===== config.mk =====
export PLATFORM = ihp-sg13g2
export DESIGN_NAME = cpu_run_sequencer_flat
export DESIGN_NICKNAME = d
export VERILOG_FILES = /design/src/rtl/cpu_pkg.sv /design/src/rtl/cpu_run_sequencer_if.sv /design/src/rtl/cpu_run_sequencer_pc_next_calc.sv /design/src/rtl/cpu_run_sequencer.sv /design/src/flat_wrapper.sv
export SDC_FILE = /design/constraint.sdc
export NUM_CORES = 1
export LEC_CHECK = 0
export BUFFER_PORTS_ARGS = -buffer_cell sg13g2_buf_4
export CELL_PAD_IN_SITES_DETAIL_PLACEMENT = 0
export CELL_PAD_IN_SITES_GLOBAL_PLACEMENT = 2
export CORE_UTILIZATION = 37
export DETAILED_ROUTE_END_ITERATION = 6
export MAX_ROUTING_LAYER = Metal4
export PLACE_DENSITY = 0.83
export SLEW_MARGIN = 0
export SYNTH_ARGS = -nofsm -noshare
export SYNTH_HDL_FRONTEND = slang
export SYNTH_HIERARCHICAL = 1
export SYNTH_SLANG_ARGS = --single-unit
export TNS_END_PERCENT = 50

===== constraint.sdc =====
create_clock -name Clock -period 5.92 [get_ports Clock]
set_clock_uncertainty 0.2 [all_clocks]
set_input_delay 0.592 -clock Clock [delete_from_list [all_inputs] [get_ports Clock]]
set_output_delay 0.592 -clock Clock [all_outputs]
set_load 0.01 [all_outputs]

===== src/rtl/cpu_pkg.sv =====
`default_nettype none
// ============================================================================
// Module   : cpu_pkg
// Brief    : Shared types and field bounds for the 24-bit run sequencer.
// Revision : 1.0 - initial release
// ============================================================================
package cpu_pkg;

    localparam int WORD_W = 24;
    localparam int OPC_HI = 23;
    localparam int OPC_LO = 20;
    localparam int IMM_HI = 11;
    localparam int IMM_LO = 0;

    localparam logic [3:0]        HALT_OPCODE_DEF = 4'hF;
    localparam logic [WORD_W-1:0] PC_STEP_DEF     = 24'd3;

    typedef enum logic [2:0] {
        ST_IDLE      = 3'd0,
        ST_FETCH     = 3'd1,
        ST_EXEC      = 3'd2,
        ST_WAIT_STEP = 3'd3,
        ST_HALT      = 3'd4,
        ST_ERROR     = 3'd5
    } state_t;

endpackage
`default_nettype wire


===== src/rtl/cpu_run_sequencer_if.sv =====
`default_nettype none
// ============================================================================
// Module   : cpu_run_sequencer_if
// Brief    : Control, fetch and datapath bundle between sequencer and system.
// Revision : 1.0 - initial release
// ============================================================================
interface cpu_run_sequencer_if;
    import cpu_pkg::*;

    logic              Start;
    logic              StepMode;
    logic              Step;
    logic              ImemReq;
    logic [WORD_W-1:0] ImemAddr;
    logic              ImemAck;
    logic [WORD_W-1:0] ImemData;
    logic [WORD_W-1:0] Instruction;
    logic [WORD_W-1:0] PC;
    logic              ExecEn;
    logic              BranchTaken;
    logic              Halted;
    logic              Error;
    logic [15:0]       InstrCount;

    modport master (
        input  Start, StepMode, Step, ImemAck, ImemData, BranchTaken,
        output ImemReq, ImemAddr, Instruction, PC, ExecEn, Halted, Error,
               InstrCount
    );

    modport slave (
        output Start, StepMode, Step, ImemAck, ImemData, BranchTaken,
        input  ImemReq, ImemAddr, Instruction, PC, ExecEn, Halted, Error,
               InstrCount
    );

endinterface
`default_nettype wire


===== src/rtl/cpu_run_sequencer_pc_next_calc.sv =====
`default_nettype none
// ============================================================================
// Module   : pc_next_calc
// Brief    : Next-PC adder: PC + step, plus sign-extended imm12 when branching.
// Revision : 1.0 - initial release
// ============================================================================
module pc_next_calc
    import cpu_pkg::*;
#(
    parameter logic [WORD_W-1:0] PC_STEP = PC_STEP_DEF
) (
    input  wire logic [WORD_W-1:0] i_pc,
    input  wire logic [11:0]       i_imm12,
    input  wire logic              i_branch_taken,
    output logic      [WORD_W-1:0] o_pc_next
);

    logic [WORD_W-1:0] w_offset;

    // Sums are deliberately WORD_W wide so the address space wraps.
    assign w_offset  = i_branch_taken ? {{(WORD_W-12){i_imm12[11]}}, i_imm12} : '0;
    assign o_pc_next = i_pc + PC_STEP + w_offset;

endmodule
`default_nettype wire


===== src/rtl/cpu_run_sequencer.sv =====
`default_nettype none
// ============================================================================
// Module   : cpu_run_sequencer
// Brief    : Multi-cycle fetch/execute sequencer owning the PC register.
// Revision : 1.0 - initial release
// ============================================================================
module cpu_run_sequencer
    import cpu_pkg::*;
#(
    parameter logic [WORD_W-1:0] RESET_PC    = 24'd0,
    parameter logic [WORD_W-1:0] PC_STEP     = PC_STEP_DEF,
    parameter logic [3:0]        HALT_OPCODE = HALT_OPCODE_DEF,
    parameter int                TIMEOUT     = 8
) (
    input  wire logic               Clock,
    input  wire logic               Reset,
    cpu_run_sequencer_if.master     bus
);

    localparam int                  c_tmo_w    = $clog2(TIMEOUT + 1);
    localparam logic [c_tmo_w-1:0]  c_tmo_last = c_tmo_w'(TIMEOUT - 1);

    state_t              r_state;
    state_t              w_state_nxt;
    logic [WORD_W-1:0]   r_pc;
    logic [WORD_W-1:0]   r_instr;
    logic [WORD_W-1:0]   w_pc_next;
    logic [15:0]         r_count;
    logic [c_tmo_w-1:0]  r_tmo;
    logic                w_is_halt;

    assign w_is_halt = (bus.ImemData[OPC_HI:OPC_LO] == HALT_OPCODE);

    pc_next_calc #(
        .PC_STEP        (PC_STEP)
    ) u_pc_next (
        .i_pc           (r_pc),
        .i_imm12        (r_instr[IMM_HI:IMM_LO]),
        .i_branch_taken (bus.BranchTaken),
        .o_pc_next      (w_pc_next)
    );

    always_ff @(posedge Clock) begin
        if (Reset) begin
            r_state <= ST_IDLE;
            r_pc    <= RESET_PC;
            r_instr <= '0;
            r_count <= '0;
            r_tmo   <= '0;
        end else begin
            r_state <= w_state_nxt;
            case (r_state)
                ST_FETCH: begin
                    if (bus.ImemAck) begin
                        r_instr <= bus.ImemData;
                    end
                    // Counter clears on ack so every fetch gets a fresh budget.
                    if (bus.ImemAck || (r_tmo == c_tmo_last)) begin
                        r_tmo <= '0;
                    end else begin
                        r_tmo <= r_tmo + 1'b1;
                    end
                end
                ST_EXEC: begin
                    r_pc    <= w_pc_next;
                    r_count <= r_count + 16'd1;
                end
                default: ;
            endcase
        end
    end

    always_comb begin
        w_state_nxt = r_state;
        case (r_state)
            ST_IDLE, ST_HALT: begin
                if (bus.Start) w_state_nxt = ST_FETCH;
            end
            ST_FETCH: begin
                // A halt word is latched but never executed; PC stays put.
                if (bus.ImemAck) begin
                    w_state_nxt = w_is_halt ? ST_HALT : ST_EXEC;
                end else if (r_tmo == c_tmo_last) begin
                    w_state_nxt = ST_ERROR;
                end
            end
            ST_EXEC: begin
                w_state_nxt = bus.StepMode ? ST_WAIT_STEP : ST_FETCH;
            end
            ST_WAIT_STEP: begin
                if (!bus.StepMode || bus.Step) w_state_nxt = ST_FETCH;
            end
            ST_ERROR: w_state_nxt = ST_ERROR;
            default:  w_state_nxt = ST_IDLE;
        endcase
    end

    assign bus.ImemReq     = (r_state == ST_FETCH);
    assign bus.ImemAddr    = r_pc;
    assign bus.PC          = r_pc;
    assign bus.Instruction = r_instr;
    assign bus.ExecEn      = (r_state == ST_EXEC);
    assign bus.Halted      = (r_state == ST_HALT);
    assign bus.Error       = (r_state == ST_ERROR);
    assign bus.InstrCount  = r_count;

endmodule
`default_nettype wire


===== src/flat_wrapper.sv =====
// flat-port wrapper written by rule: the top's interface ports become plain ports
module cpu_run_sequencer_flat import cpu_pkg::*;
#(
    parameter logic [WORD_W-1:0] RESET_PC    = 24'd0,
    parameter logic [WORD_W-1:0] PC_STEP     = PC_STEP_DEF,
    parameter logic [3:0]        HALT_OPCODE = HALT_OPCODE_DEF,
    parameter int                TIMEOUT     = 8
)
  (Clock, Reset, bus_Start, bus_StepMode, bus_Step, bus_ImemAck, bus_ImemData, bus_BranchTaken, bus_ImemReq, bus_ImemAddr, bus_Instruction, bus_PC, bus_ExecEn, bus_Halted, bus_Error, bus_InstrCount);
  cpu_run_sequencer_if bus_i ();
  input  wire logic Clock;
  input  wire logic Reset;
  input wire logic [$bits(bus_i.Start)-1:0] bus_Start;
  input wire logic [$bits(bus_i.StepMode)-1:0] bus_StepMode;
  input wire logic [$bits(bus_i.Step)-1:0] bus_Step;
  input wire logic [$bits(bus_i.ImemAck)-1:0] bus_ImemAck;
  input wire logic [$bits(bus_i.ImemData)-1:0] bus_ImemData;
  input wire logic [$bits(bus_i.BranchTaken)-1:0] bus_BranchTaken;
  output wire logic [$bits(bus_i.ImemReq)-1:0] bus_ImemReq;
  output wire logic [$bits(bus_i.ImemAddr)-1:0] bus_ImemAddr;
  output wire logic [$bits(bus_i.Instruction)-1:0] bus_Instruction;
  output wire logic [$bits(bus_i.PC)-1:0] bus_PC;
  output wire logic [$bits(bus_i.ExecEn)-1:0] bus_ExecEn;
  output wire logic [$bits(bus_i.Halted)-1:0] bus_Halted;
  output wire logic [$bits(bus_i.Error)-1:0] bus_Error;
  output wire logic [$bits(bus_i.InstrCount)-1:0] bus_InstrCount;
  assign bus_i.Start = bus_Start;
  assign bus_i.StepMode = bus_StepMode;
  assign bus_i.Step = bus_Step;
  assign bus_i.ImemAck = bus_ImemAck;
  assign bus_i.ImemData = bus_ImemData;
  assign bus_i.BranchTaken = bus_BranchTaken;
  assign bus_ImemReq = bus_i.ImemReq;
  assign bus_ImemAddr = bus_i.ImemAddr;
  assign bus_Instruction = bus_i.Instruction;
  assign bus_PC = bus_i.PC;
  assign bus_ExecEn = bus_i.ExecEn;
  assign bus_Halted = bus_i.Halted;
  assign bus_Error = bus_i.Error;
  assign bus_InstrCount = bus_i.InstrCount;
  cpu_run_sequencer #(.RESET_PC(RESET_PC), .PC_STEP(PC_STEP), .HALT_OPCODE(HALT_OPCODE), .TIMEOUT(TIMEOUT)) u_core (.Clock(Clock), .Reset(Reset), .bus(bus_i));
endmodule

**After elaboration in Yosys (flattened, before gate mapping)**

Index checks and enable logic that the tools add are counted.

- Logic and storage cells: 35
- Bits of input ports: 31
- Flip-flop bits (word level): 71
- Output and inout port bits: 92

- Equal/unequal tests: 10
- $add $sub $neg: 4
- Reduce and logical (&&, ||, !) cells: 7
- Muxes and demuxes: 9

Operators by type and width:

| cell | number |
|---|---|
| adder 24 x 2 -> 24 bit, second input constant | 1 |
| adder 24 bit | 1 |
| two-way mux 24 bit | 1 |
| adder 16 x 1 -> 16 bit, second input constant | 1 |
| two-way mux 3 bit | 5 |
| one-hot mux 3 bit (5 select lines) | 1 |
| equality test 3 x 2 -> 1 bit, second input constant | 2 |
| equality test 3 bit, second input constant | 2 |
| adder 4 x 1 -> 4 bit, second input constant | 1 |
| equality test 4 x 3 -> 1 bit, second input constant | 1 |
| equality test 4 bit, second input constant | 1 |
| two-way mux 4 bit | 1 |
| equality test 3 x 1 -> 1 bit, second input constant | 1 |
| zero test 3 bit | 1 |
| != test 3 x 2 -> 1 bit, second input constant | 1 |
| AND reduction 3 bit | 1 |
| logical OR 1 bit | 2 |
| two-way mux 2 bit | 1 |
| != test 2 x 1 -> 1 bit, second input constant | 1 |
| != test 2 bit, second input constant | 1 |
| AND reduction 2 bit | 1 |
| OR reduction 2 bit | 1 |
| zero test 1 bit | 1 |

**Longest topological paths before layout**

Gate-level depths: netlist of run 1.

- Word-level depth: 4
- Depth in mapped cells: 13

**By module**

Netlist of run 1, hierarchy kept.

Modules (own cells, without submodules):

| module | times used | area each (um^2) | seq. area each (um^2) | cells each |
|---|---|---|---|---|
| cpu_run_sequencer | 1 | 6143.5 | 3478.2 | 378 |
| pc_next_calc | 1 | 2977.2 | 0.0 | 282 |

**Worst setup path before layout of run 1**

No wires, ideal clock.

- Kind: input -> register
- Start: input port bus_BranchTaken
- End: register u_core.r_pc[12] (netlist: u_core/bus.ImemAddr[12])
- Data required time: 5.594 ns
- Arrival: 1.961 ns
- Path buffers: 2
- Cell stages on the path: 13
- Setup slack: 3.633 ns
- Setup time: 0.126 ns
- Path through: buf_16 -> and2_1 -> a22oi_1 -> o21ai_1 -> a21o_2 -> a221oi_1 -> nor3_2 -> or2_1 -> buf_8 -> mux2_1 -> xor2_1 -> nand2_1 -> a21oi_1

- Cells in the longest elaborated chain, start to end: 2

Ends and longest elaborated chain:

| element | line | RTL |
|---|---|---|
| start: declaration | flat_wrapper.sv:18 | `input wire logic [$bits(bus_i.BranchTaken)-1:0] bus_BranchTaken;` |
| two-way mux 24 bit | cpu_run_sequencer_pc_next_calc.sv:21 | `assign w_offset = i_branch_taken ? {{(WORD_W-12){i_imm12[11]}}, i_imm12} : '0;` |
| adder 24 bit | cpu_run_sequencer_pc_next_calc.sv:22 | `assign o_pc_next = i_pc + PC_STEP + w_offset;` |
| via u_core.w_pc_next[12] | cpu_run_sequencer.sv:27 | `logic [WORD_W-1:0] w_pc_next;` |
| end signal: assignment | cpu_run_sequencer.sv:65 | `r_pc <= w_pc_next;` |
| end: declaration | cpu_run_sequencer.sv:25 | `logic [WORD_W-1:0] r_pc;` |

The timed path passes the listed nets, and every way through them passes these cells.
A chain may end at the register's enable or synchronous reset.

**Worst setup path after layout of run 1**

- Start: input port bus_BranchTaken
- End: register u_core.r_pc[20] (netlist: u_core/bus.ImemAddr[20])

Same word-level chain as after synthesis.

==> metrics.yaml, run 1 <==
port_buffers: 122
chipWidth_um: 192
initial_core_util: 0.376
pwr_density_cell_nw_per_um2: 119
diodes: 0
grt_max_degree: 17
synth.distinct_cells: 41
crit_chain: "buf_4 -> buf_1 -> buf_1 -> and2_1 -> a22oi_1 -> o21ai_1 -> a21o_2 -> a221oi_1 -> nor3_2 -> or2_1 -> mux2_1 -> xnor2_1 -> nand2_1 -> a21oi_1"
taps: 0
clkPwrFrac: 0.409
post_drt_via_cell_ratio: 5.65
fin_tns_setup_ns: 0
hold_end: "u_core/r_tmo[3]"
p_seq_frac: 0.483
postRouteWirelength_mm: 20.5
ctsResizeCount: 0
min_period_over_period: 0.470
yosysWarnings: 5
cts_setup_buffers: 0
synthCells: 660
cpPeakStageDelay_ns: 0.27
wl_per_cell_um: 23.5
final_net_count: 896
grtUsageTotal: 0.106
io_pins: 123
drv_cap: 0
clock_path_buffers: 2
p_int_w: 0.00115
hold_ws_ns: 0.0773
synthTopCellsByArea: "dfrbpq_1 (38%), nand2_1 (10%), a21oi_1 (8.6%)"
clock_latency_ns: 0.30
synth-seq-area-share: 0.381
drcViolationCount: 0
syn_avg_cell_area_um2: 13.8
end_kind: "flop"
drv_fanout: 1
antenna_found_initial: 0
row_count: 41
crit_slowest_cell: "or2_1"
r2r_slack_ns: 3.47
design.core.area_um2: 24300
clkSinkCount: 71
power_switching_w: 0.000278
drtIter0Drc: 253
outcome: "finished, violations left"
die_h_um: 192
cts_buffers: 17
r2r_cells: 12
violations: "max-fanout violations"
power.share.switching: 0.194
vdd_drop_max_mv: 3.24
cp_max_fo: 8
synth_seq_cells: 71
rsz0062_at_grt: "no"
layout_commonest_cell: "nand2_1"
grt_pass1_vias: 5143
grt_pass1_wl_mm: 32.8
cp.required_ns: 5.89
path_clk_slew_ns: 0.03
htree_num_levels: 4
p_leak_nw: 829
start_kind: "primary input"
hold_class: "flop to flop"
holdPathStages: 2
first_pass_iters: 5
finish.utilization: 0.493
hold_path.startpoint: "u_core/r_tmo[3]"
antenna_left: 0
synth_ff_type: "dfrbpq_1"
critPathMostFrequentCell: "buf_1"
worstPathArrival_ns: 2.75
synth_top_area_frac: 0.381
synthToLayoutAreaGrowth_pct: 31.2
final_cells: 872
final_cell_mix: "nand2_1 (131), buf_4 (122), a21oi_1 (86), dfrbpq_1 (71), tiehi (71)"
ctsRootBufferMaster: "buf_8"
worst_slew_pin_slew_ns: 0.392
via_count: 4927
p_comb_frac: 0.108
die_area_um2: 36900
syn_area_um2: 9120
crit_type: "primary input to flop"
finalCriticalPeriod_ns: 2.78
maxSlewViolCount: 0
dp_hpwl_mm: 16.4
hold_viol: 0
grt.overflow.total: 0
max_slew_margin: 0.844
synth_top_cell_by_area: "dfrbpq_1"
layout-drive-gt1-share: 0.177
cts_tree: "built"
gp_congestion: 0.690
cts_hold_buf: 0
setup_viol: 0
rr_startpoint: "u_core/bus.Instruction[7]"
clock.fmax_mhz: 359
placed_cells: 846
r2r_end: "u_core/bus.ImemAddr[20]"
finalPower_w: 0.00143
-- metal layers --
| metal | global-route usage | up-vias | wire, um |
|---|---|---|---|
| Metal5 | - | - | 0 |
| Metal3 | 0.128 | 117 | 9520 |
| Metal4 | 0.000242 | 0 | 525 |
| Metal1 | - | 2604 | - |
| Metal2 | 0.184 | 2206 | 10500 |
-- worst max-delay path, delay by kind of cell --
kind	cells	cell delay, ns
XOR/XNOR	1	0.07
AO/OA/AOI/OAI	5	0.68
buffers and inverters	3	0.46
multiplexers	1	0.21
AND/OR/NAND/NOR	4	0.72
-- kinds of logic (layout without fill, tap and decap cells) --
logic type             count (synthesis)  in the layout  share of synthesized area
other                                  1             71                   0.000796
AND/OR/NAND/NOR                      289            289                      0.270
AO/OA/AOI/OAI                        149            149                      0.157
XOR/XNOR                              51             51                     0.0812
multiplexers                          13             13                     0.0259
flip-flops                            71             71                      0.381
buffers and inverters                 86            228                     0.0841
-- cell usage after synthesis (3+ instances only) --
cell	instances
o21ai_1	43
a22oi_1	7
nand3_1	21
nand2_1	131
buf_2	8
and3_1	4
nor2_1	41
nand3b_1	5
nor3_1	13
nor4_1	11
nor3_2	3
dfrbpq_1	71
buf_8	5
nor2b_1	9
xor2_1	18
nand2b_1	13
or3_1	6
mux2_1	13
xnor2_1	33
a221oi_1	9
inv_1	26
a21o_1	3
a21oi_1	86
and2_1	13
buf_1	41
nand4_1	7
-- flip-flops by register name (all words and copies together) (netlist names) --
register / flops
u_core/bus.ImemAddr: 24
u_core/r_tmo: 4
u_core/bus.Instruction: 24
u_core/r_state: 3
u_core/bus.InstrCount: 16
-- how the worst max path moves through the flow --
stage | from | end | slack, ns | cells past startpoint
after global placement | bus_BranchTaken | u_core/bus.ImemAddr[12] | 2.90 | 14
after floorplan | bus_BranchTaken | u_core/bus.ImemAddr[12] | 3.63 | 13
after CTS | bus_BranchTaken | u_core/bus.ImemAddr[18] | 3.15 | 14
final | bus_BranchTaken | u_core/bus.ImemAddr[20] | 3.14 | 14
after global routing | bus_BranchTaken | u_core/bus.ImemAddr[18] | 2.98 | 14
after detailed placement | bus_BranchTaken | u_core/bus.ImemAddr[18] | 2.84 | 14
-- power by group through the flow --
stage	Clock (W)	Sequential (W)	Combinational (W)
4_1_cts	0.000598	0.000691	0.000156
2_1_floorplan	0	0.000696	0.0000964
5_1_grt	0.000620	0.000693	0.000172
3_3_place_gp	0	0.000696	0.000154
3_5_place_dp	0	0.000697	0.000155
6_report	0.000585	0.000691	0.000154
-- metrics by stage --
step	setup slack, ns	area (um^2)
floorplan	3.63	9630
global placement	2.90	11200
detailed placement	2.84	11200
CTS	3.15	12000
global route	2.98	12000
finish	3.14	12000
-- layout make-up --
class                           instances  area [um^2]
Fill cell                            1493        12300
Clock inverter                          9         49.0
Timing Repair Buffer                  174         2150
Inverter                               28          160
Multi-Input combinational cell        502         4870
Sequential cell                        71         3480
Clock buffer                           17          749
Tie cell                               71          515
Power figures use the tool's default switching activity.
==> run 2: changes to the inputs <==
--- a/config.mk
+++ b/config.mk
@@ -5,13 +5,14 @@
 export SDC_FILE = /design/constraint.sdc
 export NUM_CORES = 1
 export LEC_CHECK = 0
+export ABC_AREA = 1
 export BUFFER_PORTS_ARGS = -buffer_cell sg13g2_buf_4
 export CELL_PAD_IN_SITES_DETAIL_PLACEMENT = 0
 export CELL_PAD_IN_SITES_GLOBAL_PLACEMENT = 2
-export CORE_UTILIZATION = 37
+export CORE_UTILIZATION = 33
 export DETAILED_ROUTE_END_ITERATION = 6
 export MAX_ROUTING_LAYER = Metal4
-export PLACE_DENSITY = 0.83
+export PLACE_DENSITY = 0.78
 export SLEW_MARGIN = 0
 export SYNTH_ARGS = -nofsm -noshare
 export SYNTH_HDL_FRONTEND = slang
==> constraint.sdc (replaced) <==
create_clock -name Clock -period 2.8 [get_ports Clock]
set_clock_uncertainty 0.2 [all_clocks]
set_input_delay 0.28 -clock Clock [delete_from_list [all_inputs] [get_ports Clock]]
set_output_delay 0.28 -clock Clock [all_outputs]
set_load 0.01 [all_outputs]
==> metrics.yaml, run 2 <==
antenna_left: 0
yosysWarnings: 5
dp_hpwl_mm: 13.2
gp_congestion: 0.664
port_buffers: 122
synth_top_cell_by_area: "dfrbpq_1"
antenna_found_initial: 0
synthTopCellsByArea: "dfrbpq_1 (44%), o21ai_1 (7.9%), a21oi_1 (6.8%)"
layout_commonest_cell: "buf_4"
layout-drive-gt1-share: 0.218
critPathMostFrequentCell: "nand2_2"
wl_per_cell_um: 20.3
final_net_count: 833
io_pins: 123
path_clk_slew_ns: 0.03
synth_seq_cells: 71
finalPower_w: 0.00300
htree_num_levels: 4
grt_max_degree: 17
clock_latency_ns: 0.30
crit_type: "flop to flop"
hold_class: "primary input to flop"
clock_path_buffers: 2
min_period_over_period: 0.859
violations: "max-fanout violations"
cts_tree: "built"
cts_buffers: 17
synth_top_area_frac: 0.442
ctsResizeCount: 0
via_count: 3955
cp_max_fo: 5
hold_viol: 0
synthTopCellsByCount: "inv_1 (98), dfrbpq_1 (71), o21ai_1 (69)"
cts_setup_buffers: 0
finalCriticalPeriod_ns: 2.40
holdPathStages: 3
final_cell_mix: "buf_4 (122), inv_1 (107), dfrbpq_1 (71), tiehi (71), o21ai_1 (69)"
metal2_length_mm: 8.96
syn_area_um2: 7880
wl_metal4_um: 99
cpPeakStageDelay_ns: 0.24
grt_pass1_vias: 4187
post_drt_via_cell_ratio: 4.89
metal3_wirelength_mm: 7.33
clock.fmax_mhz: 416
vdd_drop_max_mv: 8.98
chipWidth_um: 189
postRouteWirelength_mm: 16.4
grtUsageTotal: 0.0898
die_h_um: 189
clkSinkCount: 71
synthToLayoutAreaGrowth_pct: 42.6
worstPathArrival_ns: 2.38
drtIter0Drc: 123
diodes: 0
die_area_um2: 35900
maxSlewViolCount: 0
p_leak_nw: 827
grt.overflow.total: 0
crit_slowest_cell: "dfrbpq_1"
grt_pass1_wl_mm: 26.8
initial_core_util: 0.338
r2r_slack_ns: 0.40
taps: 0
synth.most_common_cell: "inv_1"
rsz0062_at_grt: "no"
drcViolationCount: 0
fin_tns_setup_ns: 0
r2r_cells: 28
max_slew_margin: 0.893
design.core.area_um2: 23300
syn_avg_cell_area_um2: 13.6
ctsRootBufferMaster: "buf_8"
synth.distinct_cells: 29
start_kind: "flop"
first_pass_iters: 4
drv_fanout: 1
synth_ff_type: "dfrbpq_1"
pwr_density_cell_nw_per_um2: 267
cp.required_ns: 2.77
drv_cap: 0
setup_viol: 0
worst_slew_pin_slew_ns: 0.268
synthCells: 580
end_kind: "flop"
cts_hold_buf: 27
row_count: 40
synth-seq-area-share: 0.442
outcome: "finished, violations left"
run 2: changes by cell type after synthesis, moves of 11 or more:
cell and change:
a21oi_1 -27, inv_1 +72, mux2_1 -13, nand2_1 -90, nand2_2 +23, nor4_1 -11, o21ai_1 +26
run 2: kinds of logic (layout without fill, tap and decap cells):
logic type | Yosys count | count (layout) | synth area share
other | 1 | 71 | 0.000921
XOR/XNOR | 39 | 39 | 0.0719
AND/OR/NAND/NOR | 191 | 191 | 0.213
flip-flops | 71 | 71 | 0.442
AO/OA/AOI/OAI | 134 | 134 | 0.157
buffers and inverters | 144 | 303 | 0.116
run 2: metrics by stage:
| step | std cells | utilization | hold WS (ns) | setup WS [ns] | instance area, um^2 |
|---|---|---|---|---|---|
| floorplan | 650 | - | 0.0541 | 0.566 | 8380 |
| global placement | 756 | 0.429 | 0.0750 | 0.254 | 9990 |
| detailed placement | 756 | 0.429 | 0.0828 | 0.179 | 9990 |
| CTS | 809 | 0.482 | 0.0256 | 0.380 | 11200 |
| global route | 809 | 0.482 | 0.0420 | 0.100 | 11200 |
| finish | 809 | 0.482 | 0.0521 | 0.396 | 11200 |
run 2: path summary, 6_finish.rpt:
kind,from,to
worst min-delay path,bus_Start,u_core/r_state[0]
worst min register to register,u_core/r_tmo[3],u_core/r_tmo[3]
worst max register to register,u_core/bus.ImemAddr[2],u_core/bus.ImemAddr[22]
worst max-delay path,u_core/bus.ImemAddr[2],u_core/bus.ImemAddr[22]
run 2: cell type report:
type / instances / area (um^2)
clock buffers: 17 / 749
flip-flops and latches: 71 / 3480
multi-input cells: 364 / 3470
tie cells: 71 / 515
repair buffers: 177 / 2410
fillers: 1427 / 12100
inverters: 100 / 552
clock inverters: 9 / 49.0
run 2: where the power goes:
| group | switching, W | internal, W |
|---|---|---|
| clock | 0.000361 | 0.000863 |
| combinational | 0.000147 | 0.000156 |
| sequential | 0.0000362 | 0.00144 |
run 2: critical path, delay by kind of cell (launching register included):
| family | cells | cell delay (ns) |
|---|---|---|
| and+or+nand+nor | 24 | 1.47 |
| AOI/OAI and AO/OA | 3 | 0.34 |
| DFF | 1 | 0.24 |
| buffers and inverters | 1 | 0.03 |
run 2: metal layers:
layer | track usage | vias to the layer above | part of all wire
Metal3 | 0.103 | 29 | 0.45
Metal1 | - | 2263 | -
Metal4 | 0 | 0 | 0.0060
Metal5 | - | - | 0
Metal2 | 0.162 | 1663 | 0.55
